This design was run with modified .lib files in place of the original ASAP7 PDK's. Gate delays, capacitances and power were changed (see the excerpt below), so these are not the results of the original ASAP7. The PDK's .lef, .gds and wire RC files are unchanged.

### config.mk
export PLATFORM = asap7
export DESIGN_NAME = fbcpu_ram
export DESIGN_NICKNAME = d
export VERILOG_FILES = /design/src/rtl/fbcpu_pkg.sv /design/src/rtl/fbcpu_ram_array.sv /design/src/rtl/fbcpu_ram.sv
export SDC_FILE = /design/constraint.sdc
export NUM_CORES = 1
export LEC_CHECK = 0
export ABC_AREA = 1
export ABC_CLOCK_PERIOD_IN_PS = 393
export BUFFER_PORTS_ARGS = -buffer_cell BUFx2_ASAP7_75t_R
export CAP_MARGIN = 20
export CORE_MARGIN = 1.5
export CORE_UTILIZATION = 67
export CORNER = TC
export CTS_CLUSTER_SIZE = 30
export DETAILED_ROUTE_END_ITERATION = 6
export GPL_ROUTABILITY_DRIVEN = 0
export GPL_TIMING_DRIVEN = 1
export MAX_ROUTING_LAYER = M5
export PLACE_DENSITY = 0.85
export SLEW_MARGIN = 20
export SYNTH_ARGS = -nofsm -noshare
export SYNTH_HDL_FRONTEND = slang
export SYNTH_SLANG_ARGS = --single-unit
export TC_NLDM_LIB_FILES = /design/modified/asap7sc7p5t_AO_RVT_TT_nldm_211120.lib /design/modified/asap7sc7p5t_INVBUF_RVT_TT_nldm_220122.lib /design/modified/asap7sc7p5t_OA_RVT_TT_nldm_211120.lib /design/modified/asap7sc7p5t_SIMPLE_RVT_TT_nldm_211120.lib /design/modified/asap7sc7p5t_SEQ_RVT_TT_nldm_220123.lib
### constraint.sdc
# times in ps, capacitances in fF
create_clock -name clk -period 393 [get_ports clk]
set_input_delay 19.65 -clock clk [delete_from_list [all_inputs] [get_ports clk]]
set_output_delay 19.65 -clock clk [all_outputs]
set_load 2 [all_outputs]
### src/rtl/fbcpu_pkg.sv
// fbcpu_pkg: shared types and constants for the FBCPU memory responder.
// Holds the RAM state encoding, default widths, the instruction word layout
// and the opcode set used when building program images.
package fbcpu_pkg;

  localparam int unsigned ADDR_W = 6;
  localparam int unsigned DATA_W = 10;
  localparam int unsigned OPC_W  = 4;
  localparam int unsigned OPER_W = DATA_W - OPC_W;

  // Responder lifecycle: clear array, accept image, serve the CPU.
  typedef enum logic [1:0] {
    S_CLEAR = 2'd0,
    S_LOAD  = 2'd1,
    S_RUN   = 2'd2
  } state_e;

  typedef enum logic [OPC_W-1:0] {
    LOAD  = 4'd0,
    STORE = 4'd1,
    ADD   = 4'd2,
    SUB   = 4'd3,
    MUL   = 4'd4,
    DIV   = 4'd5,
    JMP   = 4'd6,
    JZ    = 4'd7,
    NOP   = 4'd8,
    HALT  = 4'd9
  } opcode_e;

  // Instruction word: opcode in the upper bits, operand in the lower bits.
  typedef struct packed {
    opcode_e             opcode;
    logic [OPER_W-1:0]   operand;
  } instr_t;

  // Pack an opcode/operand pair into a memory word.
  function automatic logic [DATA_W-1:0] make_instr(opcode_e op, logic [OPER_W-1:0] operand);
    instr_t w;
    w.opcode  = op;
    w.operand = operand;
    return DATA_W'(w);
  endfunction

endpackage

### src/rtl/fbcpu_ram_array.sv
// fbcpu_ram_array: DEPTH x DW single-write-port storage with a registered,
// read-first output. With FBCPU_RAM_PARITY_EN each word carries an extra
// even-parity bit generated on write and checked on the combinational read.
//
// Ports:
//   clk, rst     clock, asynchronous active-low reset (read register only)
//   we           write enable; waddr/wdata written at the edge
//   rd_en        1: rdata <= mem[raddr] at the edge; 0: rdata <= 0
//   rdata        registered read data (data bits only)
//   rerr_c       (parity build) parity mismatch on mem[raddr], combinational
module fbcpu_ram_array #(
  parameter int unsigned AW = 6,
  parameter int unsigned DW = 10
) (
  input  logic          clk,
  input  logic          rst,
  input  logic          we,
  input  logic [AW-1:0] waddr,
  input  logic [DW-1:0] wdata,
  input  logic          rd_en,
  input  logic [AW-1:0] raddr,
  output logic [DW-1:0] rdata
`ifdef FBCPU_RAM_PARITY_EN
  ,
  output logic          rerr_c
`endif
);

  localparam int unsigned DEPTH = 32'(1) << AW;

`ifdef FBCPU_RAM_PARITY_EN
  localparam int unsigned WW = DW + 1;
`else
  localparam int unsigned WW = DW;
`endif

  logic [WW-1:0] mem [DEPTH];
  logic [WW-1:0] wword;
  logic [WW-1:0] rword;

`ifdef FBCPU_RAM_PARITY_EN
  // Stored parity bit makes the XOR of the whole word zero.
  assign wword  = {^wdata, wdata};
  assign rword  = mem[raddr];
  assign rerr_c = ^rword;
`else
  assign wword  = wdata;
  assign rword  = mem[raddr];
`endif

  // Storage has no reset; the owning FSM clears it after reset.
  always_ff @(posedge clk) begin
    if (we) begin
      mem[waddr] <= wword;
    end
  end

  // Read register sees the pre-write word, giving read-first behaviour.
  always_ff @(posedge clk or negedge rst) begin
    if (!rst) begin
      rdata <= '0;
    end else if (rd_en) begin
      rdata <= rword[DW-1:0];
    end else begin
      rdata <= '0;
    end
  end

endmodule

### src/rtl/fbcpu_ram.sv
// fbcpu_ram: memory responder for the FBCPU core. After reset it zeroes the
// whole array, then accepts a program image over a valid/ready load port and
// finally serves the CPU MAR/MDRIn/RAMWr/MDROut port with 1-cycle read latency.
// cpu_run releases the CPU from reset upstream.
//
// Optional: define FBCPU_RAM_PARITY_EN for per-word even parity and a sticky
// parity_err output.
//
// Ports:
//   clk, rst            clock, asynchronous active-low reset
//   MAR, RAMWr, MDRIn   CPU address, write strobe, write data
//   MDROut              registered CPU read data (0 outside S_RUN)
//   ld_valid/ld_ready   load beat handshake; ld_addr, ld_data, ld_last payload
//   cpu_run             high in S_RUN
//   clr_busy            high in S_CLEAR
//   parity_err          (parity build) sticky read parity error
module fbcpu_ram
  import fbcpu_pkg::*;
#(
  parameter int unsigned ADDRESS_WIDTH = ADDR_W,
  parameter int unsigned DATA_WIDTH    = DATA_W
) (
  input  logic                     clk,
  input  logic                     rst,
  input  logic [ADDRESS_WIDTH-1:0] MAR,
  input  logic                     RAMWr,
  input  logic [DATA_WIDTH-1:0]    MDRIn,
  output logic [DATA_WIDTH-1:0]    MDROut,
  input  logic                     ld_valid,
  output logic                     ld_ready,
  input  logic [ADDRESS_WIDTH-1:0] ld_addr,
  input  logic [DATA_WIDTH-1:0]    ld_data,
  input  logic                     ld_last,
  output logic                     cpu_run,
  output logic                     clr_busy
`ifdef FBCPU_RAM_PARITY_EN
  ,
  output logic                     parity_err
`endif
);

  state_e                   state_q, state_d;
  logic [ADDRESS_WIDTH-1:0] clr_ptr_q, clr_ptr_d;

  logic                     we_c;
  logic [ADDRESS_WIDTH-1:0] waddr_c;
  logic [DATA_WIDTH-1:0]    wdata_c;
  logic                     rd_en_c;

  // Next state and write-port mux: clear counter, load beat, or CPU write.
  always_comb begin
    state_d   = state_q;
    clr_ptr_d = clr_ptr_q;
    we_c      = 1'b0;
    waddr_c   = MAR;
    wdata_c   = MDRIn;
    rd_en_c   = 1'b0;
    case (state_q)
      S_CLEAR: begin
        we_c      = 1'b1;
        waddr_c   = clr_ptr_q;
        wdata_c   = '0;
        clr_ptr_d = clr_ptr_q + ADDRESS_WIDTH'(1);
        if (clr_ptr_q == {ADDRESS_WIDTH{1'b1}}) begin
          state_d = S_LOAD;
        end
      end
      S_LOAD: begin
        we_c    = ld_valid && ld_ready;
        waddr_c = ld_addr;
        wdata_c = ld_data;
        if (ld_valid && ld_ready && ld_last) begin
          state_d = S_RUN;
        end
      end
      S_RUN: begin
        we_c    = RAMWr;
        rd_en_c = 1'b1;
      end
      default: begin
        state_d   = S_CLEAR;
        clr_ptr_d = '0;
      end
    endcase
  end

  // State, clear pointer and status outputs registered from the next state.
  always_ff @(posedge clk or negedge rst) begin
    if (!rst) begin
      state_q   <= S_CLEAR;
      clr_ptr_q <= '0;
      ld_ready  <= 1'b0;
      cpu_run   <= 1'b0;
      clr_busy  <= 1'b1;
    end else begin
      state_q   <= state_d;
      clr_ptr_q <= clr_ptr_d;
      ld_ready  <= (state_d == S_LOAD);
      cpu_run   <= (state_d == S_RUN);
      clr_busy  <= (state_d == S_CLEAR);
    end
  end

`ifdef FBCPU_RAM_PARITY_EN
  logic rerr_c;

  // Sticky error, sampled on the same edge that loads MDROut.
  always_ff @(posedge clk or negedge rst) begin
    if (!rst) begin
      parity_err <= 1'b0;
    end else if (rd_en_c && rerr_c) begin
      parity_err <= 1'b1;
    end
  end
`endif

  fbcpu_ram_array #(
    .AW (ADDRESS_WIDTH),
    .DW (DATA_WIDTH)
  ) u_array (
    .clk    (clk),
    .rst    (rst),
    .we     (we_c),
    .waddr  (waddr_c),
    .wdata  (wdata_c),
    .rd_en  (rd_en_c),
    .raddr  (MAR),
    .rdata  (MDROut)
`ifdef FBCPU_RAM_PARITY_EN
    ,
    .rerr_c (rerr_c)
`endif
  );

endmodule

### asap7_excerpts/config.mk
# From asap7/config.mk (excerpt)
# A value set with ?= is a default, which the design's own settings replace.
export DONT_USE_CELLS          = *x1p*_ASAP7* *xp*_ASAP7*
export DONT_USE_CELLS          += SDF* ICG*
export PLACE_DENSITY ?= 0.60
export MIN_ROUTING_LAYER       ?= M2
export MIN_CLK_ROUTING_LAYER   ?= M4
export MAX_ROUTING_LAYER       ?= M7
### asap7_excerpts/tech.lef
# From asap7/lef/asap7_tech_1x_201209.lef (excerpt)
LAYER M2
  TYPE ROUTING ;
  DIRECTION HORIZONTAL ;
  WIDTH 0.018 ;
  PITCH 0.045 0.036 ;
END M2
LAYER M3
  TYPE ROUTING ;
  DIRECTION VERTICAL ;
  PITCH 0.036 ;
  WIDTH 0.018 ;
END M3
LAYER M4
  TYPE ROUTING ;
  DIRECTION HORIZONTAL ;
  PITCH 0.048 ;
  WIDTH 0.024 ;
END M4
LAYER M5
  TYPE ROUTING ;
  DIRECTION VERTICAL ;
  PITCH 0.048 ;
  WIDTH 0.024 ;
END M5
LAYER M6
  TYPE ROUTING ;
  DIRECTION HORIZONTAL ;
  PITCH 0.064 ;
  WIDTH 0.032 ;
END M6
LAYER M7
  TYPE ROUTING ;
  DIRECTION VERTICAL ;
  PITCH 0.064 ;
  WIDTH 0.032 ;
  TYPE ROUTING ;
  DIRECTION VERTICAL ;
END M7
# From asap7/lef/asap7sc7p5t_28_R_1x_220121a.lef (excerpt)
SITE asap7sc7p5t
  CLASS CORE ;
  SIZE 0.054 BY 0.270 ;
END asap7sc7p5t
### asap7_excerpts/setRC.tcl
# From asap7/setRC.tcl (excerpt)
# kohm/um and fF/um, for estimates until the routed wires are extracted.
set_layer_rc -layer M2 -resistance 4.62311E-02 -capacitance 1.84542E-01
set_layer_rc -layer M3 -resistance 3.63251E-02 -capacitance 1.53955E-01
set_layer_rc -layer M4 -resistance 2.03083E-02 -capacitance 1.89434E-01
set_layer_rc -layer M5 -resistance 1.93005E-02 -capacitance 1.71593E-01
set_layer_rc -layer M6 -resistance 1.18619E-02 -capacitance 1.76146E-01
set_layer_rc -layer M7 -resistance 1.25311E-02 -capacitance 1.47030E-01
set_wire_rc -signal -resistance 3.23151E-02 -capacitance 1.73323E-01
set_wire_rc -clock -resistance 5.13971E-02 -capacitance 1.44549E-01
### asap7_excerpts/modified/cells.lib
/* Modified .lib (not the original ASAP7 values) */
/* An excerpt, not the whole library; the values are the modified ones that the flow read. It holds,
   for a selection of cell families, the type with the most instances after synthesis (run 1). Some
   cells of the worst setup path after synthesis (run 1) are included. Some of that path's arcs have
   their delay table, with only the index points near the path's slews and loads. Further tables are
   examples, with their first few index points only. Units and nominal conditions, the same in each
   file, are given once. Everything else is left out. */
/* /design/modified/asap7sc7p5t_AO_RVT_TT_nldm_211120.lib (modified) */
library (asap7sc7p5t_AO_RVT_TT_nldm_211120) {
  delay_model : table_lookup;
  capacitive_load_unit (1,ff);
  leakage_power_unit : "1pW";
  time_unit : "1ps";
  voltage_unit : "1V";
  nom_voltage : 0.7;
  lu_table_template (delay_template_7x7_x1) {
    variable_1 : input_net_transition;
    variable_2 : total_output_net_capacitance;
  }
  power_lut_template (power_template_7x7_x1) {
    variable_1 : input_transition_time;
    variable_2 : total_output_net_capacitance;
  }
  cell (AOI21x1_ASAP7_75t_R) {
    area : 0.11664;
    leakage_power () {
      value : 112.994;
    }
    pin (Y) {
      direction : output;
      function : "(!A1 * !B) + (!A2 * !B)";
      timing () {
        related_pin : "A2";
        timing_sense : negative_unate;
        timing_type : combinational;
        cell_rise (delay_template_7x7_x1) {
          index_1 ("20, 40");
          index_2 ("0.36, 0.72, 1.44");
          values ( \
            "7.35677, 8.32862, 10.1301", \
            "9.24784, 10.4291, 12.6001" \
          );
        }
      }
      internal_power () {
        related_pin : "B";
        when : "(!A1 * !A2)";
        rise_power (power_template_7x7_x1) {
          index_1 ("5, 10");
          index_2 ("0.36, 0.72");
          values ( \
            "0.197852, 0.200931", \
            "0.193371, 0.1972" \
          );
        }
      }
    }
    pin (A1) {
      direction : input;
      capacitance : 0.967892;
    }
    pin (A2) {
      direction : input;
      capacitance : 0.838061;
    }
    pin (B) {
      direction : input;
      capacitance : 0.986902;
    }
  }
}
/* /design/modified/asap7sc7p5t_INVBUF_RVT_TT_nldm_220122.lib (modified) */
library (asap7sc7p5t_INVBUF_RVT_TT_nldm_211120) {
  lu_table_template (delay_template_7x7_x1) {
    variable_1 : input_net_transition;
    variable_2 : total_output_net_capacitance;
  }
  cell (BUFx2_ASAP7_75t_R) {
    area : 0.0729;
    leakage_power () {
      value : 180.082;
    }
    pin (Y) {
      direction : output;
      function : "A";
      timing () {
        related_pin : "A";
        timing_sense : positive_unate;
        timing_type : combinational;
        cell_rise (delay_template_7x7_x1) {
          index_1 ("5, 10");
          index_2 ("1.44, 2.88, 5.76");
          values ( \
            "10.6262, 12.7067, 16.4557", \
            "11.7417, 13.7784, 17.5962" \
          );
        }
      }
    }
    pin (A) {
      direction : input;
      capacitance : 0.491537;
    }
  }
  cell (INVx1_ASAP7_75t_R) {
    area : 0.04374;
    leakage_power () {
      value : 83.3888;
    }
    pin (Y) {
      direction : output;
      function : "!A";
    }
    pin (A) {
      direction : input;
      capacitance : 0.564134;
    }
  }
  cell (INVx3_ASAP7_75t_R) {
    area : 0.0729;
    pin (Y) {
      direction : output;
      function : "!A";
      timing () {
        related_pin : "A";
        timing_sense : negative_unate;
        timing_type : combinational;
        cell_rise (delay_template_7x7_x1) {
          index_1 ("20, 40, 80");
          index_2 ("5.76, 11.52, 23.04");
          values ( \
            "12.3054, 17.7733, 28.7527", \
            "16.7072, 23.2569, 34.2945", \
            "22.6871, 31.7856, 45.1151" \
          );
        }
      }
    }
    pin (A) {
      direction : input;
      capacitance : 1.60784;
    }
  }
}
/* /design/modified/asap7sc7p5t_OA_RVT_TT_nldm_211120.lib (modified) */
library (asap7sc7p5t_OA_RVT_TT_nldm_211120) {
  lu_table_template (delay_template_7x7_x1) {
    variable_1 : input_net_transition;
    variable_2 : total_output_net_capacitance;
  }
  cell (OAI21x1_ASAP7_75t_R) {
    area : 0.11664;
    leakage_power () {
      value : 260.558;
    }
    pin (Y) {
      direction : output;
      function : "(!A1 * !A2) + (!B)";
      timing () {
        related_pin : "A2";
        timing_sense : negative_unate;
        timing_type : combinational;
        cell_rise (delay_template_7x7_x1) {
          index_1 ("20, 40, 80");
          index_2 ("0.72, 1.44");
          values ( \
            "9.62764, 11.7019", \
            "12.0842, 14.5601", \
            "15.5757, 18.5982" \
          );
        }
      }
    }
    pin (A1) {
      direction : input;
      capacitance : 0.978912;
    }
    pin (A2) {
      direction : input;
      capacitance : 0.838197;
    }
    pin (B) {
      direction : input;
      capacitance : 1.10061;
    }
  }
}
/* /design/modified/asap7sc7p5t_SIMPLE_RVT_TT_nldm_211120.lib (modified) */
library (asap7sc7p5t_SIMPLE_RVT_TT_nldm_211120) {
  lu_table_template (delay_template_7x7_x1) {
    variable_1 : input_net_transition;
    variable_2 : total_output_net_capacitance;
  }
  power_lut_template (power_template_7x7_x1) {
    variable_1 : input_transition_time;
    variable_2 : total_output_net_capacitance;
  }
  cell (AND2x2_ASAP7_75t_R) {
    area : 0.08748;
    leakage_power () {
      value : 203.709;
    }
    pin (Y) {
      direction : output;
      function : "(A * B)";
      timing () {
        related_pin : "A";
        timing_sense : positive_unate;
        timing_type : combinational;
        cell_rise (delay_template_7x7_x1) {
          index_1 ("5, 10");
          index_2 ("1.44, 2.88, 5.76");
          values ( \
            "16.8746, 19.9862, 25.3924", \
            "17.9264, 21.0287, 26.4557" \
          );
        }
      }
    }
    pin (A) {
      direction : input;
      capacitance : 0.488159;
    }
    pin (B) {
      direction : input;
      capacitance : 0.531585;
    }
  }
  cell (NAND2x1_ASAP7_75t_R) {
    area : 0.08748;
    leakage_power () {
      value : 88.4984;
    }
    pin (Y) {
      direction : output;
      function : "(!A) + (!B)";
    }
    pin (A) {
      direction : input;
      capacitance : 0.950576;
    }
    pin (B) {
      direction : input;
      capacitance : 0.950718;
    }
  }
  cell (NAND2x2_ASAP7_75t_R) {
    area : 0.1458;
    pin (Y) {
      direction : output;
      function : "(!A) + (!B)";
      timing () {
        related_pin : "B";
        timing_sense : negative_unate;
        timing_type : combinational;
        cell_rise (delay_template_7x7_x1) {
          index_1 ("10, 20, 40");
          index_2 ("5.76, 11.52, 23.04, 46.08");
          values ( \
            "15.7624, 25.2721, 44.0415, 81.4572", \
            "18.6971, 28.1654, 47.051, 84.5313", \
            "24.6673, 34.4497, 53.1643, 90.5149" \
          );
        }
      }
    }
    pin (A) {
      direction : input;
      capacitance : 1.84517;
    }
    pin (B) {
      direction : input;
      capacitance : 1.95794;
    }
  }
  cell (NOR2x1_ASAP7_75t_R) {
    area : 0.08748;
    leakage_power () {
      value : 123.915;
    }
    pin (Y) {
      direction : output;
      function : "(!A * !B)";
      internal_power () {
        related_pin : "B";
        rise_power (power_template_7x7_x1) {
          index_1 ("5, 10, 20");
          index_2 ("0.72, 1.44, 2.88");
          values ( \
            "0.278259, 0.283712, 0.287631", \
            "0.269437, 0.277828, 0.280156", \
            "0.26338, 0.267851, 0.272819" \
          );
        }
      }
    }
    pin (A) {
      direction : input;
      capacitance : 1.2517;
    }
    pin (B) {
      direction : input;
      capacitance : 1.27147;
    }
  }
  cell (NOR2x2_ASAP7_75t_R) {
    area : 0.1458;
    pin (Y) {
      direction : output;
      function : "(!A * !B)";
      timing () {
        related_pin : "A";
        timing_sense : negative_unate;
        timing_type : combinational;
        cell_fall (delay_template_7x7_x1) {
          index_1 ("40, 80");
          index_2 ("5.76, 11.52, 23.04");
          values ( \
            "17.0762, 23.0528, 34.6772", \
            "23.0188, 30.9875, 43.3969" \
          );
        }
      }
    }
    pin (A) {
      direction : input;
      capacitance : 2.41349;
    }
    pin (B) {
      direction : input;
      capacitance : 2.56354;
    }
  }
  cell (TIEHIx1_ASAP7_75t_R) {
    area : 0.04374;
    leakage_power () {
      value : 1.49062;
    }
    pin (H) {
      direction : output;
      function : "1";
    }
  }
  cell (XOR2x2_ASAP7_75t_R) {
    area : 0.16038;
    leakage_power () {
      value : 311.084;
    }
    pin (Y) {
      direction : output;
      function : "(A * !B) + (!A * B)";
      timing () {
        related_pin : "A";
        timing_sense : positive_unate;
        timing_type : combinational;
        when : "!B";
        cell_rise (delay_template_7x7_x1) {
          index_1 ("5, 10");
          index_2 ("1.44, 2.88, 5.76");
          values ( \
            "11.4227, 13.3599, 16.68", \
            "12.0209, 13.9568, 17.2768" \
          );
        }
      }
    }
    pin (A) {
      direction : input;
      capacitance : 1.18788;
    }
    pin (B) {
      direction : input;
      capacitance : 1.25392;
    }
  }
}
/* /design/modified/asap7sc7p5t_SEQ_RVT_TT_nldm_220123.lib (modified) */
library (asap7sc7p5t_SEQ_RVT_TT_nldm_220123) {
  lu_table_template (delay_template_7x7) {
    variable_1 : input_net_transition;
    variable_2 : total_output_net_capacitance;
  }
  power_lut_template (passive_power_template_7x1) {
    variable_1 : input_transition_time;
  }
  cell (DFFASRHQNx1_ASAP7_75t_R) {
    area : 0.37908;
    pin (QN) {
      direction : output;
      function : "IQN";
      timing () {
        related_pin : "CLK";
        timing_sense : non_unate;
        timing_type : rising_edge;
        cell_fall (delay_template_7x7) {
          index_1 ("5, 10, 20");
          index_2 ("2.88, 5.76");
          values ( \
            "55.1172, 66.1291", \
            "56.5352, 67.5471", \
            "59.2911, 70.3049" \
          );
        }
      }
    }
    pin (CLK) {
      direction : input;
      capacitance : 0.481415;
    }
    pin (D) {
      direction : input;
      capacitance : 0.584146;
    }
    pin (RESETN) {
      direction : input;
      capacitance : 0.769382;
    }
    pin (SETN) {
      direction : input;
      capacitance : 1.12263;
    }
    ff (IQN,IQNN) {
      clear : "!SETN";
      clocked_on : "CLK";
      next_state : "!D";
      preset : "!RESETN";
    }
  }
  cell (DFFHQNx1_ASAP7_75t_R) {
    area : 0.2916;
    leakage_power () {
      value : 250.413;
    }
    pin (QN) {
      direction : output;
      function : "IQN";
    }
    pin (CLK) {
      direction : input;
      capacitance : 0.493725;
      internal_power () {
        when : "(!D * !QN)";
        fall_power (passive_power_template_7x1) {
          index_1 ("5, 10, 20");
          values ( \
            "0.430378, 0.427804, 0.423379" \
          );
        }
      }
    }
    pin (D) {
      direction : input;
      capacitance : 0.581175;
    }
    ff (IQN,IQNN) {
      clocked_on : "CLK";
      next_state : "!D";
    }
  }
}
# results with the modified .lib
**Cells and area after synthesis (run 1), for the excerpt's cell types**

Cells by type:

| cell type | count | area (sq um) |
|---|---|---|
| AOI21x1 | 1552 | 181.025 |
| INVx1 | 680 | 29.743 |
| DFFHQNx1 | 640 | 186.624 |
| NOR2x1 | 412 | 36.042 |
| BUFx2 | 328 | 23.911 |
| OAI21x1 | 252 | 29.393 |
| NAND2x1 | 106 | 9.273 |
| NOR2x2 | 46 | 6.707 |
| DFFASRHQNx1 | 19 | 7.203 |
| NAND2x2 | 12 | 1.750 |
| INVx3 | 6 | 0.437 |
| AND2x2 | 3 | 0.262 |
| XOR2x2 | 2 | 0.321 |
| TIEHIx1 | 1 | 0.044 |
| types not in the excerpt (16) | 217 | 27.133 |
| total | 4276 | 539.868 |

**Slew, load and delay along the worst setup path after synthesis (run 1)**

OpenSTA, ideal clock, no wires.

- Kind: reg-to-reg
- Launch clock arrival: 0.0 ps

Arcs:

| cell type | arc | transitions | slew at the input (ps) | output load (fF) | cell delay (ps) |
|---|---|---|---|---|---|
| DFFASRHQNx1 | CLK to QN | rise to fall | 0.0 | 4.61 | 60.3 |
| INVx3 | A to Y | fall to rise | 40.3 | 6.35 | 17.4 |
| NAND2x1 | B to Y | rise to fall | 20.3 | 3.13 | 15.2 |
| OAI21x1 | A2 to Y | fall to rise | 20.0 | 0.56 | 9.2 |
| INVx1 | A to Y | rise to fall | 10.0 | 4.45 | 14.3 |
| NAND2x2 | B to Y | fall to rise | 22.7 | 8.54 | 24.1 |
| NOR2x1 | A to Y | rise to fall | 36.8 | 1.96 | 14.2 |
| NAND2x2 | B to Y | fall to rise | 15.0 | 19.57 | 39.9 |
| NOR2x2 | A to Y | rise to fall | 76.3 | 8.37 | 26.0 |
| AOI21x1 | A2 to Y | fall to rise | 28.8 | 0.58 | 8.8 |

- Arrival: 229.5 ps
- Data required time: 377.5 ps
- Path slack: 148.1 ps

# results with the modified .lib
==> results of run 1 <==
[metrics by stage]
| step | power [mW] | instances | worst slack (ps) | util (%) | instance area [um^2] |
|---|---|---|---|---|---|
| global placement | 6.96 | 4355 | 77.9 | 67.5 | 538 |
| CTS | 8.67 | 4475 | 73.1 | 70.0 | 557 |
| global route | 8.99 | 4475 | 55.8 | 70.0 | 557 |
| floorplan | 6.61 | 4294 | 148 | - | 541 |
| detailed placement | 7.03 | 4355 | 76.1 | 67.5 | 538 |
| finish | 8.70 | 4475 | 60.1 | 70.0 | 557 |
[per-layer routing]
metal | share of wire [%] | vias to the layer above
M7 | 0 | -
M6 | 0 | 0
M5 | 1.4 | 0
M4 | 14 | 154
M3 | 51 | 2616
M2 | 34 | 20600
M1 | - | 13700
[path summary, 6_finish.rpt]
| kind | startpoint | endpoint | slack, ps | depth (start not counted) |
|---|---|---|---|---|
| hold reg to reg | u_array.mem[1][1] | u_array.mem[1][1] | 42 | 3 |
| setup reg to reg | cpu_run | u_array.mem[62][0] | 60 | 9 |
| max in group asynchronous | rst | clr_busy | 341 | 6 |
| hold / removal | ld_data[3] | u_array.mem[4][3] | 5 | 3 |
| setup / recovery | cpu_run | u_array.mem[62][0] | 60 | 9 |
| min in group asynchronous | rst | clr_ptr_q[5] | 16 | 6 |
[cell usage after synthesis (all sizes together)]
master and instances:
AOI21 1552, OA21 19, OAI22 1, NAND3 1
AO22 2, AO21 62, NAND2 118, AOI22 49
XOR2 2, DFFHQN 640, INV 694, AOI211 48
AO32 1, AOI221 3, TIEHI 1, OAI21 252
AND3 1, AND2 3, BUF 346, NOR2 458
DFFASRHQN 19, NOR3 4
[critical path, cell delays in order, from the launching register on]
cell,delay [ps]
DFFASRHQNx1,55
INVx4,18
NOR2x1,43
AOI221x1,42
NOR2x1,24
INVx1,15
NOR2x1,44
BUFx6f,25
AOI21x1,12
AOI21x1,9
[final cells by class]
| type | instances | share of cell area [%] |
|---|---|---|
| Inverter | 694 | 5.53 |
| Multi-Input combinational cell | 2576 | 52.0 |
| Tie cell | 19 | 0.149 |
| Clock buffer | 53 | 2.42 |
| Timing Repair Buffer | 197 | 3.36 |
| Sequential cell | 659 | 34.8 |
| Clock inverter | 16 | 0.351 |
| Tap cell | 261 | 1.37 |
[registers in the layout, indices dropped and copies added (netlist names)]
register / flops
clr_busy: 1
clr_ptr_q: 6
cpu_run: 1
state_q: 1
u_array.mem: 640
u_array.rdata: 10
[timing repair]
| item | 4_1_cts | 5_1_grt |
|---|---|---|
| hold buffers | 51 | 0 |
| setup endpoints to repair | 0 | 0 |
| hold endpoints to repair | 71 | 0 |
[where the power goes]
group | internal [mW] | switching, mW
Combinational | 1.20 | 2.62
Sequential | 2.69 | 0.546
Clock | 0.893 | 0.742
Total | 4.79 | 3.91
[cells by family after synthesis]
| group | Yosys count | synth area share [%] |
|---|---|---|
| other cells | 1 | 0.00810 |
| simple gates | 585 | 10.2 |
| buf+inv | 1040 | 10.4 |
| xor+xnor | 2 | 0.0594 |
| compound gates | 1989 | 43.4 |
| flops | 659 | 35.9 |
==> out/qor.json, run 1 <==
{
  "outcome": "completed",
  "cts_tree": "built",
  "final_hold_viol_count": 0,
  "drtIter0Drc": 657,
  "synth_area_leaders": "DFFHQNx1 35%, AOI21x1 34%, NOR2x1 6.7%",
  "clock_slew_seen_by_the_registers_of_the_worst_setup_and_hold_paths_ps": 11,
  "route.m4.wl_um": 1640,
  "layout_worst_path_cycle_share_pct": 84.7,
  "multi_input_comb_area_um2": 290,
  "worst-endpoint-required_ps": 437,
  "critical_path.endpoint_type": "flop",
  "period_minus_slack_ps": 333,
  "grt_use_total_pct": 18.9,
  "floorplan.io_pins": 50,
  "worst_skew_pair.late_latency_ps": 59,
  "synthesized_cell_area_um2": 540,
  "tritoncts_num_sinks": 659,
  "sequential_cell_area_um2": 194,
  "syn-mean-instance-area_um2": 0.126,
  "grt_start_max_net_pins": 99,
  "final-setup-viol-count": 0,
  "firstDrtPassIters": 4,
  "final_common_cell": "AOI21x1",
  "max_slew.worst_pin.slew_ps": 265,
  "grt_overflow": 0,
  "m4_usage_pct": 2.73,
  "grt_util_m2_pct": 34.9,
  "synth_top_cell_by_area": "DFFHQNx1",
  "layout.nets": 4223,
  "worst_hold_path_type": "in2reg",
  "drive_above_1_share_pct": 8.64,
  "numPortBuffers": 49,
  "dieArea_um2": 985,
  "rsz0062_at_grt": "false",
  "h-tree-depth": 2,
  "clock_tree.root_cell": "BUFx8",
  "post-dp-hpwl_um": 7440,
  "clock_tree.buffer_depth": 3,
  "max_freq_mhz": 3000,
  "cts-resized-gates": 0,
  "drt-total-wl_um": 12100,
  "layout-area-overhead-vs-synth_pct": 3.15,
  "post_synthesis_sequential_element_count": 659,
  "yosysTopAreaCellShare_pct": 34.6,
  "mostFrequentLayoutCells": "1552 x AOI21x1, 678 x INVx1, 640 x DFFHQNx1",
  "critical_path_arrival_ps": 376,
  "via_per_inst": 8.29,
  "cell_pwr_density_mw_per_mm2": 15600,
  "report.final.slew_viol_count": 0,
  "slew_headroom_pct": 17.3,
  "clock_skew_ps": 7.84,
  "nFillCells": 3961,
  "synth_cell_type_count": 30,
  "vias": 37100,
  "tritoncts.num_buffers": 39,
  "drv.max_cap_violation_count": 0,
  "groute.layer.m3.usage_pct": 30.9,
  "routedWlPerCell_um": 2.70,
  "grt_most_used_layer": "M2",
  "die_w_um": 31.4,
  "floorplan.die.height_um": 31.4,
  "rows": 104,
  "route.antenna.remaining_nets": 0,
  "worst-setup-path-type": "reg2reg",
  "cp-start-kind": "flop",
  "m3RoutedLength_um": 6200,
  "synth-seq-area-share_pct": 35.9,
  "drc": 0,
  "grt_first_pass_wirelength_um": 18400,
  "final.hold.worst_slack_ps": 5.04,
  "vias_in_the_first_global_route": 32700,
  "critPathMaxFanout": 27,
  "core_region_area_um2": 796,
  "synthCells": 4276,
  "route.layer.m2.wl_um": 4060,
  "vdd_ir_drop_max_v": 0.00961,
  "post-cts-setup-buffer-count": 0,
  "initial_utilization_pct": 67.8,
  "yosys_warnings": 1,
  "number_of_antenna_diodes": 0,
  "setup-tns-final_ps": 0,
  "static-leakage-power_nw": 488
}
Note: power is estimated with default switching activity, not from simulation.
==> run 2: changes to the inputs <==
--- a/config.mk
+++ b/config.mk
@@ -6,18 +6,18 @@
 export NUM_CORES = 1
 export LEC_CHECK = 0
 export ABC_AREA = 1
-export ABC_CLOCK_PERIOD_IN_PS = 393
+export ABC_CLOCK_PERIOD_IN_PS = 295
 export BUFFER_PORTS_ARGS = -buffer_cell BUFx2_ASAP7_75t_R
 export CAP_MARGIN = 20
 export CORE_MARGIN = 1.5
-export CORE_UTILIZATION = 67
+export CORE_UTILIZATION = 57
 export CORNER = TC
 export CTS_CLUSTER_SIZE = 30
 export DETAILED_ROUTE_END_ITERATION = 6
 export GPL_ROUTABILITY_DRIVEN = 0
 export GPL_TIMING_DRIVEN = 1
 export MAX_ROUTING_LAYER = M5
-export PLACE_DENSITY = 0.85
+export PLACE_DENSITY = 0.77
 export SLEW_MARGIN = 20
 export SYNTH_ARGS = -nofsm -noshare
 export SYNTH_HDL_FRONTEND = slang
==> constraint.sdc (replaced) <==
# times in ps, capacitances in fF
create_clock -name clk -period 295 [get_ports clk]
set_input_delay 14.75 -clock clk [delete_from_list [all_inputs] [get_ports clk]]
set_output_delay 14.75 -clock clk [all_outputs]
set_load 2 [all_outputs]
# results with the modified .lib
==> run 2 against run 1 <==
Effect of this change:
- hold slack got worse by 0.12 ps
- non-clock buffer count is 56 higher
- final cell count grew 1.8%
- sequential power increased by 33%
==> out/qor.json, run 2 (synthesized netlist as in run 1, its figures left out) <==
{
  "outcome": "completed",
  "cp.buffers_inverters": {"value": 3, "change": "unchanged"},
  "crit_chain": "INVx3 -> NAND2x1 -> OAI21x1 -> INVx1 -> NAND2x2 -> NOR2x1 -> NAND2x2 -> NOR2x2 -> AOI21x1 -> BUFx2",
  "core_region_area": {"value": 937, "unit": "um^2", "change": "+18%"},
  "die_w": {"value": 33.8, "unit": "um", "change": "+7.6%"},
  "via_per_inst": {"value": 8.27, "change": "-0.19%"},
  "mostFrequentLayoutCells": "1552 x AOI21x1, 677 x INVx1, 640 x DFFHQNx1",
  "clock_skew": {"value": 7.45, "unit": "ps", "change": "-0.392 ps"},
  "drv.max_cap_violation_count": {"value": 0, "change": "unchanged"},
  "cts-resized-gates": {"value": 0, "change": "unchanged"},
  "critical_path_arrival": {"value": 326, "unit": "ps", "change": "-50 ps"},
  "routedWlPerCell": {"value": 2.78, "unit": "um", "change": "+3.1%"},
  "drc": {"value": 0, "change": "unchanged"},
  "drtIter0Drc": {"value": 715, "change": "+8.8%"},
  "dieArea": {"value": 0.00114, "unit": "mm^2", "change": "+16%"},
  "floorplan.io_pins": {"value": 50, "change": "unchanged"},
  "vias": {"value": 37700, "change": "+1.6%"},
  "static-leakage-power": {"value": 502, "unit": "nW", "change": "+2.9%"},
  "clock_power_share": {"value": 19.2, "unit": "%", "change": "+0.4 points"},
  "post-dp-hpwl": {"value": 8000, "unit": "um", "change": "+7.5%"},
  "layout_worst_path_cycle_share": {"value": 94.7, "unit": "%", "change": "+10 points"},
  "grt_use_total": {"value": 17.1, "unit": "%", "change": "-1.8 points"},
  "route.layer.m2.wl": {"value": 4450, "unit": "um", "change": "+9.7%"},
  "timing.critical_path.mode_cell": "NAND2x2",
  "reg2reg_setup_slack": {"value": 16, "unit": "ps", "change": "-44 ps"},
  "initial_utilization": {"value": 57.6, "unit": "%", "change": "-10 points"},
  "clock_tree.buffer_depth": {"value": 3, "change": "unchanged"},
  "critical_path.slowest_cell": "DFFASRHQNx1",
  "worst-endpoint-required": {"value": 342, "unit": "ps", "change": "-95 ps"},
  "m3RoutedLength": {"value": 6350, "unit": "um", "change": "+2.5%"},
  "final.hold.worst_slack": {"value": 4.91, "unit": "ps", "change": "-0.125 ps"},
  "report.final.slew_viol_count": {"value": 0, "change": "unchanged"},
  "grt_overflow": {"value": 0, "change": "unchanged"},
  "tritoncts.num_buffers": {"value": 40, "change": "+2.6%"},
  "worstReg2RegStart": "state_q[0]",
  "worst-setup-path-type": "reg2reg",
  "layout-area-overhead-vs-synth_pct": 4.36,
  "min_to": "u_array.mem[16][5]",
  "cts_tree": "built",
  "grt_start_max_net_pins": {"value": 81, "change": "-18%"},
  "cell_pwr_density": {"value": 20800, "unit": "mW/mm^2", "change": "+33%"},
  "rows": {"value": 113, "change": "+8.7%"},
  "clock_tree.root_cell": "BUFx8",
  "h-tree-depth": {"value": 2, "change": "unchanged"},
  "critPathMaxFanout": {"value": 10, "change": "-63%"},
  "biggest_register": "u_array.mem",
  "clock_slew_seen_by_the_registers_of_the_worst_setup_and_hold_paths": {"value": 11, "unit": "ps", "change": "about the same"},
  "vdd_ir_drop_max": {"value": 0.0134, "unit": "V", "change": "+40%"},
  "numPortBuffers": {"value": 49, "change": "unchanged"},
  "period_minus_slack": {"value": 279, "unit": "ps", "change": "-53.6 ps"},
  "worst_skew_pair.late_latency": {"value": 59, "unit": "ps", "change": "about the same"},
  "final_common_cell": "AOI21x1",
  "drive_above_1_share": {"value": 9.92, "unit": "%", "change": "+1.3 points"},
  "largest_reg_flops": {"value": 640, "change": "unchanged"},
  "slew_headroom": {"value": 54.1, "unit": "%", "change": "+37 points"},
  "netSwitchingPower": {"value": 5.20, "unit": "mW", "change": "+33%"},
  "drt-total-wl": {"value": 12700, "unit": "um", "change": "+5.0%"},
  "critical_path.endpoint_type": "flop",
  "route.antenna.remaining_nets": {"value": 0, "change": "unchanged"},
  "power_report.internal_total": {"value": 6.53, "unit": "mW", "change": "+36%"},
  "number_of_antenna_diodes": {"value": 0, "change": "unchanged"},
  "rsz0062_at_grt": "false",
  "worst-r2r-cell-count": {"value": 10, "change": "+1"},
  "worst_path_dominant_cell_family": "simple AND/OR/NAND/NOR gates",
  "worst_hold_path_type": "in2reg",
  "cp-start-kind": "flop",
  "floorplan.die.height": {"value": 33.8, "unit": "um", "change": "+7.6%"},
  "layout.nets": {"value": 4280, "change": "+1.3%"},
  "topRoutingLayerUsed": "M5",
  "critical_path.max_stage_delay": {"value": 64, "unit": "ps", "change": "+9 ps"},
  "r2r-end": "u_array.mem[24][1]",
  "comb_power_share": {"value": 44.1, "unit": "%", "change": "+0.2 points"},
  "max_slew.worst_pin.slew": {"value": 147, "unit": "ps", "change": "-118 ps"},
  "tritoncts_num_sinks": {"value": 659, "change": "unchanged"},
  "final-setup-viol-count": {"value": 0, "change": "unchanged"},
  "grt_first_pass_wirelength": {"value": 19100, "unit": "um", "change": "+3.4%"},
  "sw_frac_of_total": {"value": 44.3, "unit": "%", "change": "-0.58 points"},
  "max_freq": {"value": 3580, "unit": "MHz", "change": "+19%"},
  "layout_top_registers": "u_array.mem (640), u_array.rdata (10), clr_ptr_q (6)",
  "hold_path_depth": {"value": 5, "change": "+2"},
  "route.m4.wl": {"value": 1590, "unit": "um", "change": "-3.1%"},
  "hold_start": "MDRIn[5]",
  "final_hold_viol_count": {"value": 0, "change": "unchanged"},
  "vias_in_the_first_global_route": {"value": 32500, "change": "-0.67%"},
  "setup-tns-final": {"value": 0, "unit": "ps", "change": "unchanged"},
  "seq_power_share": {"value": 36.7, "unit": "%", "change": "-0.5 points"},
  "firstDrtPassIters": {"value": 4, "change": "unchanged"}
}
run 2: final cells by class:
| cell class | instances | area, um^2 |
|---|---|---|
| Clock buffer | 61 | 14.8 |
| Clock inverter | 11 | 1.05 |
| Fill cell | 4870 | 374 |
| Inverter | 694 | 30.8 |
| Multi-Input combinational cell | 2576 | 290 |
| Sequential cell | 659 | 194 |
| Tap cell | 283 | 8.25 |
| Tie cell | 19 | 0.831 |
| Timing Repair Buffer | 253 | 24.2 |
run 2: per-stage QoR:
| stage | power, mW | utilization [%] | worst slack (ps) | cells | cell area (um^2) |
|---|---|---|---|---|---|
| after floorplan | 8.81 | - | 50.1 | 4294 | 541 |
| after global placement | 9.39 | 58.0 | 26.5 | 4434 | 544 |
| after detailed placement | 9.47 | 58.0 | 25.4 | 4434 | 544 |
| after CTS | 11.7 | 60.1 | 21.4 | 4555 | 563 |
| after global routing | 12.2 | 60.1 | 10.3 | 4556 | 563 |
| final | 11.7 | 60.1 | 15.7 | 4556 | 563 |
run 2: worst reg2reg max path: stages, from the launching register on:
cell and delay (ps):
DFFASRHQNx1 64, INVx3 17, NAND2x1 16, OAI21x1 10, INVx1 17, NAND2x2 30
NOR2x1 16, NAND2x2 41, NOR2x2 34, AOI21x1 13, BUFx2 11
run 2: metal layers:
metal | GRT usage [%] | vias to the layer above
M2 | 31.7 | 21200
M5 | 1.91 | 0
M4 | 2.67 | 199
M1 | - | 13800
M7 | - | -
M6 | - | 0
M3 | 27.4 | 2428
run 2: what timing repair did:
action / 4_1_cts / 5_1_grt
hold buffers: 49 / 1
hold endpoints to repair: 108 / 1
setup buffers: 0 / 0
run 2: worst max-delay path by stage:
stage,from,endpoint,slack (ps),cells after the start
after floorplan,state_q[0],u_array.mem[24][0],50,9
after global placement,state_q[0],u_array.mem[8][9],27,9
after detailed placement,state_q[0],u_array.mem[8][9],25,9
after CTS,state_q[0],u_array.mem[24][1],21,10
after global routing,state_q[0],u_array.mem[24][1],10,10
final,state_q[0],u_array.mem[24][1],16,10
run 2: power groups by stage:
stage                     registers (mW)  logic, mW  clock network [mW]
after floorplan                     4.30       4.51                   0
after global placement              4.34       5.05                   0
after detailed placement            4.36       5.11                   0
after CTS                           4.31       5.16                2.26
after global routing                4.37       5.46                2.33
final                               4.30       5.17                2.26
==> run 3: changes to the inputs <==
--- a/config.mk
+++ b/config.mk
@@ -9,8 +9,10 @@
 export ABC_CLOCK_PERIOD_IN_PS = 295
 export BUFFER_PORTS_ARGS = -buffer_cell BUFx2_ASAP7_75t_R
 export CAP_MARGIN = 20
+export CELL_PAD_IN_SITES_DETAIL_PLACEMENT = 1
+export CELL_PAD_IN_SITES_GLOBAL_PLACEMENT = 1
 export CORE_MARGIN = 1.5
-export CORE_UTILIZATION = 57
+export CORE_UTILIZATION = 46
 export CORNER = TC
 export CTS_CLUSTER_SIZE = 30
 export DETAILED_ROUTE_END_ITERATION = 6
# results with the modified .lib
==> run 3 against run 2 <==
Effect of this change:
- die area increased by 22%
- critical path depth decreased by 1
- clock power increased by 2%
- hold slack got worse by 1.6 ps
==> out/qor.json, run 3 (synthesized netlist as in run 1, its figures left out) <==
{
  "drtIter0Drc": {"value": 514, "change": "-28%"},
  "critical_path.max_stage_delay": {"value": 60, "unit": "ps", "change": "-4 ps"},
  "reg2reg_setup_slack": {"value": 8, "unit": "ps", "change": "-7 ps"},
  "grt_use_total": {"value": 15.6, "unit": "%", "change": "-1.5 points"},
  "worst_hold_path_type": "in2reg",
  "static-leakage-power": {"value": 507, "unit": "nW", "change": "+1.1%"},
  "vdd_ir_drop_max": {"value": 0.00950, "unit": "V", "change": "-29%"},
  "crit_chain": "INVx4 -> NOR2x2 -> AOI22x1 -> OAI21x1 -> INVx2 -> NOR2x1 -> INVx4 -> NOR2x2 -> AOI21x1",
  "die_w": {"value": 37.3, "unit": "um", "change": "+10%"},
  "worst-setup-path-type": "reg2reg",
  "setup-tns-final": {"value": 0, "unit": "ps", "change": "unchanged"},
  "final.hold.worst_slack": {"value": 3.35, "unit": "ps", "change": "-1.56 ps"},
  "cts_tree": "built",
  "numPortBuffers": {"value": 49, "change": "unchanged"},
  "drt-total-wl": {"value": 14000, "unit": "um", "change": "+11%"},
  "layout_top_registers": "u_array.mem (640), u_array.rdata (10), clr_ptr_q (6)",
  "place_ws": {"value": 11.0, "unit": "ps", "change": "-14.5 ps"},
  "r2r-end": "u_array.mem[58][5]",
  "max_slew.worst_pin.slew": {"value": 170, "unit": "ps", "change": "+23.6 ps"},
  "period_minus_slack": {"value": 287, "unit": "ps", "change": "+7.45 ps"},
  "grt_overflow": {"value": 0, "change": "unchanged"},
  "dieArea": {"value": 0.00139, "unit": "mm^2", "change": "+22%"},
  "clock_skew": {"value": 7.31, "unit": "ps", "change": "-0.136 ps"},
  "worst-endpoint-required": {"value": 337, "unit": "ps", "change": "-5 ps"},
  "worstReg2RegStart": "cpu_run",
  "grt_first_pass_wirelength": {"value": 20700, "unit": "um", "change": "+8.8%"},
  "h-tree-depth": {"value": 2, "change": "unchanged"},
  "clock_tree.buffer_depth": {"value": 3, "change": "unchanged"},
  "routedWlPerCell": {"value": 3.04, "unit": "um", "change": "+9.2%"},
  "clock_slew_seen_by_the_registers_of_the_worst_setup_and_hold_paths": {"value": 10, "unit": "ps", "change": "about the same"},
  "drc": {"value": 0, "change": "unchanged"},
  "layout-area-overhead-vs-synth_pct": 5.09,
  "biggest_register": "u_array.mem",
  "route.m4.wl": {"value": 1200, "unit": "um", "change": "-24%"},
  "outcome": "completed",
  "firstDrtPassIters": {"value": 4, "change": "unchanged"},
  "mostFrequentLayoutCells": "1552 x AOI21x1, 676 x INVx1, 640 x DFFHQNx1",
  "cp-start-kind": "flop",
  "max_freq": {"value": 3490, "unit": "MHz", "change": "-2.6%"},
  "tritoncts.num_buffers": {"value": 42, "change": "+5.0%"},
  "critical_path.slowest_cell": "DFFASRHQNx1",
  "floorplan.die.height": {"value": 37.3, "unit": "um", "change": "+10%"},
  "hold_path_depth": {"value": 4, "change": "-1"},
  "worst-r2r-cell-count": {"value": 9, "change": "-1"},
  "m3RoutedLength": {"value": 7190, "unit": "um", "change": "+13%"},
  "layout.nets": {"value": 4302, "change": "+0.51%"},
  "hold_start": "MDRIn[6]",
  "final-setup-viol-count": {"value": 0, "change": "unchanged"},
  "largest_reg_flops": {"value": 640, "change": "unchanged"},
  "cell_pwr_density": {"value": 20900, "unit": "mW/mm^2", "change": "+0.49%"},
  "clock_tree.root_cell": "BUFx8",
  "post-dp-hpwl": {"value": 8960, "unit": "um", "change": "+12%"},
  "route.antenna.remaining_nets": {"value": 0, "change": "unchanged"},
  "final_common_cell": "AOI21x1",
  "min_to": "u_array.mem[32][6]",
  "rows": {"value": 126, "change": "+12%"},
  "drv.max_cap_violation_count": {"value": 0, "change": "unchanged"},
  "tritoncts_num_sinks": {"value": 659, "change": "unchanged"},
  "number_of_antenna_diodes": {"value": 0, "change": "unchanged"},
  "floorplan.io_pins": {"value": 50, "change": "unchanged"},
  "core_region_area": {"value": 0.00116, "unit": "mm^2", "change": "+24%"},
  "topRoutingLayerUsed": "M5",
  "slew_headroom": {"value": 46.7, "unit": "%", "change": "-7.4 points"},
  "critPathMaxFanout": {"value": 16, "change": "+6"},
  "report.final.slew_viol_count": {"value": 0, "change": "unchanged"},
  "rsz0062_at_grt": "false",
  "critical_path.endpoint_type": "flop",
  "final_hold_viol_count": {"value": 0, "change": "unchanged"},
  "route.layer.m2.wl": {"value": 5420, "unit": "um", "change": "+22%"},
  "nFillCells": {"value": 7575, "change": "+56%"},
  "initial_utilization": {"value": 46.4, "unit": "%", "change": "-11 points"},
  "via_per_inst": {"value": 8.24, "change": "-0.36%"},
  "vias_in_the_first_global_route": {"value": 34200, "change": "+5.2%"},
  "vias": {"value": 38000, "change": "+0.90%"},
  "critical_path_arrival": {"value": 329, "unit": "ps", "change": "+3 ps"},
  "worst_skew_pair.late_latency": {"value": 63, "unit": "ps", "change": "+4 ps"},
  "fin_worst_setup_slack": {"value": 8.23, "unit": "ps", "change": "-7.45 ps"},
  "post-layout-total-power": {"value": 11.9, "unit": "mW", "change": "+1.2%"},
  "layout_worst_path_cycle_share": {"value": 97.2, "unit": "%", "change": "+2.5 points"},
  "grt_start_max_net_pins": {"value": 62, "change": "-23%"},
  "drive_above_1_share": {"value": 10.5, "unit": "%", "change": "+0.57 points"},
  "post-cts-setup-buffer-count": {"value": 0, "change": "unchanged"}
}
run 3: layout make-up:
type                       instances  area (um^2)  share of cell area, %
clock buffer                      57         14.6                   2.57
clock inverter                    20         2.20                  0.388
inverter                         694         30.8                   5.43
multi-input combinational       2576          290                   51.1
sequential                       659          194                   34.2
tap                              316         9.21                   1.62
tie                               19        0.831                  0.146
timing repair buffer             273         26.1                   4.60
run 3: per-stage QoR:
stage | util, % | cells | cell area, um^2
6_report | 48.7 | 4614 | 567
5_1_grt | 48.7 | 4614 | 567
4_1_cts | 48.7 | 4613 | 567
3_5_place_dp | 46.8 | 4469 | 546
3_3_place_gp | 46.8 | 4469 | 546
2_1_floorplan | - | 4294 | 541
run 3: metal layers:
layer,global-route usage (%),vias to the layer above
M7,-,-
M6,-,0
M5,1.36,0
M4,2.17,124
M3,25.7,1810
M2,28.4,22200
M1,-,13900
run 3: worst max path at each step:
stage               startpoint            endpoint  slack, ps  cells after the start
floorplan           state_q[0]  u_array.mem[24][0]         50                      9
global route           cpu_run  u_array.mem[44][5]          1                     10
global placement       cpu_run  u_array.mem[57][7]         18                      9
CTS                    cpu_run  u_array.mem[57][7]         10                      9
detailed placement     cpu_run  u_array.mem[57][7]         11                      9
finish                 cpu_run  u_array.mem[58][5]          8                      9
run 3: power by group:
group	internal (mW)	switching, mW	total (mW)
clock network	1.29	1.03	2.31
logic	1.69	3.56	5.25
registers	3.59	0.723	4.31
run 3: what timing repair did:
item | 4_1_cts | 5_1_grt
setup endpoints to repair | 0 | 45
endpoints found under the hold margin | 189 | 1
resized for setup | 0 | 2
hold buffers | 67 | 1
run 3: worst max-delay path, delay by kind of cell (launching register included):
kind	cells	cell delay (ps)
AND/OR/NAND/NOR	3	69
flip-flops	1	60
buffers and inverters	3	73
AO/OA/AOI/OAI	3	50
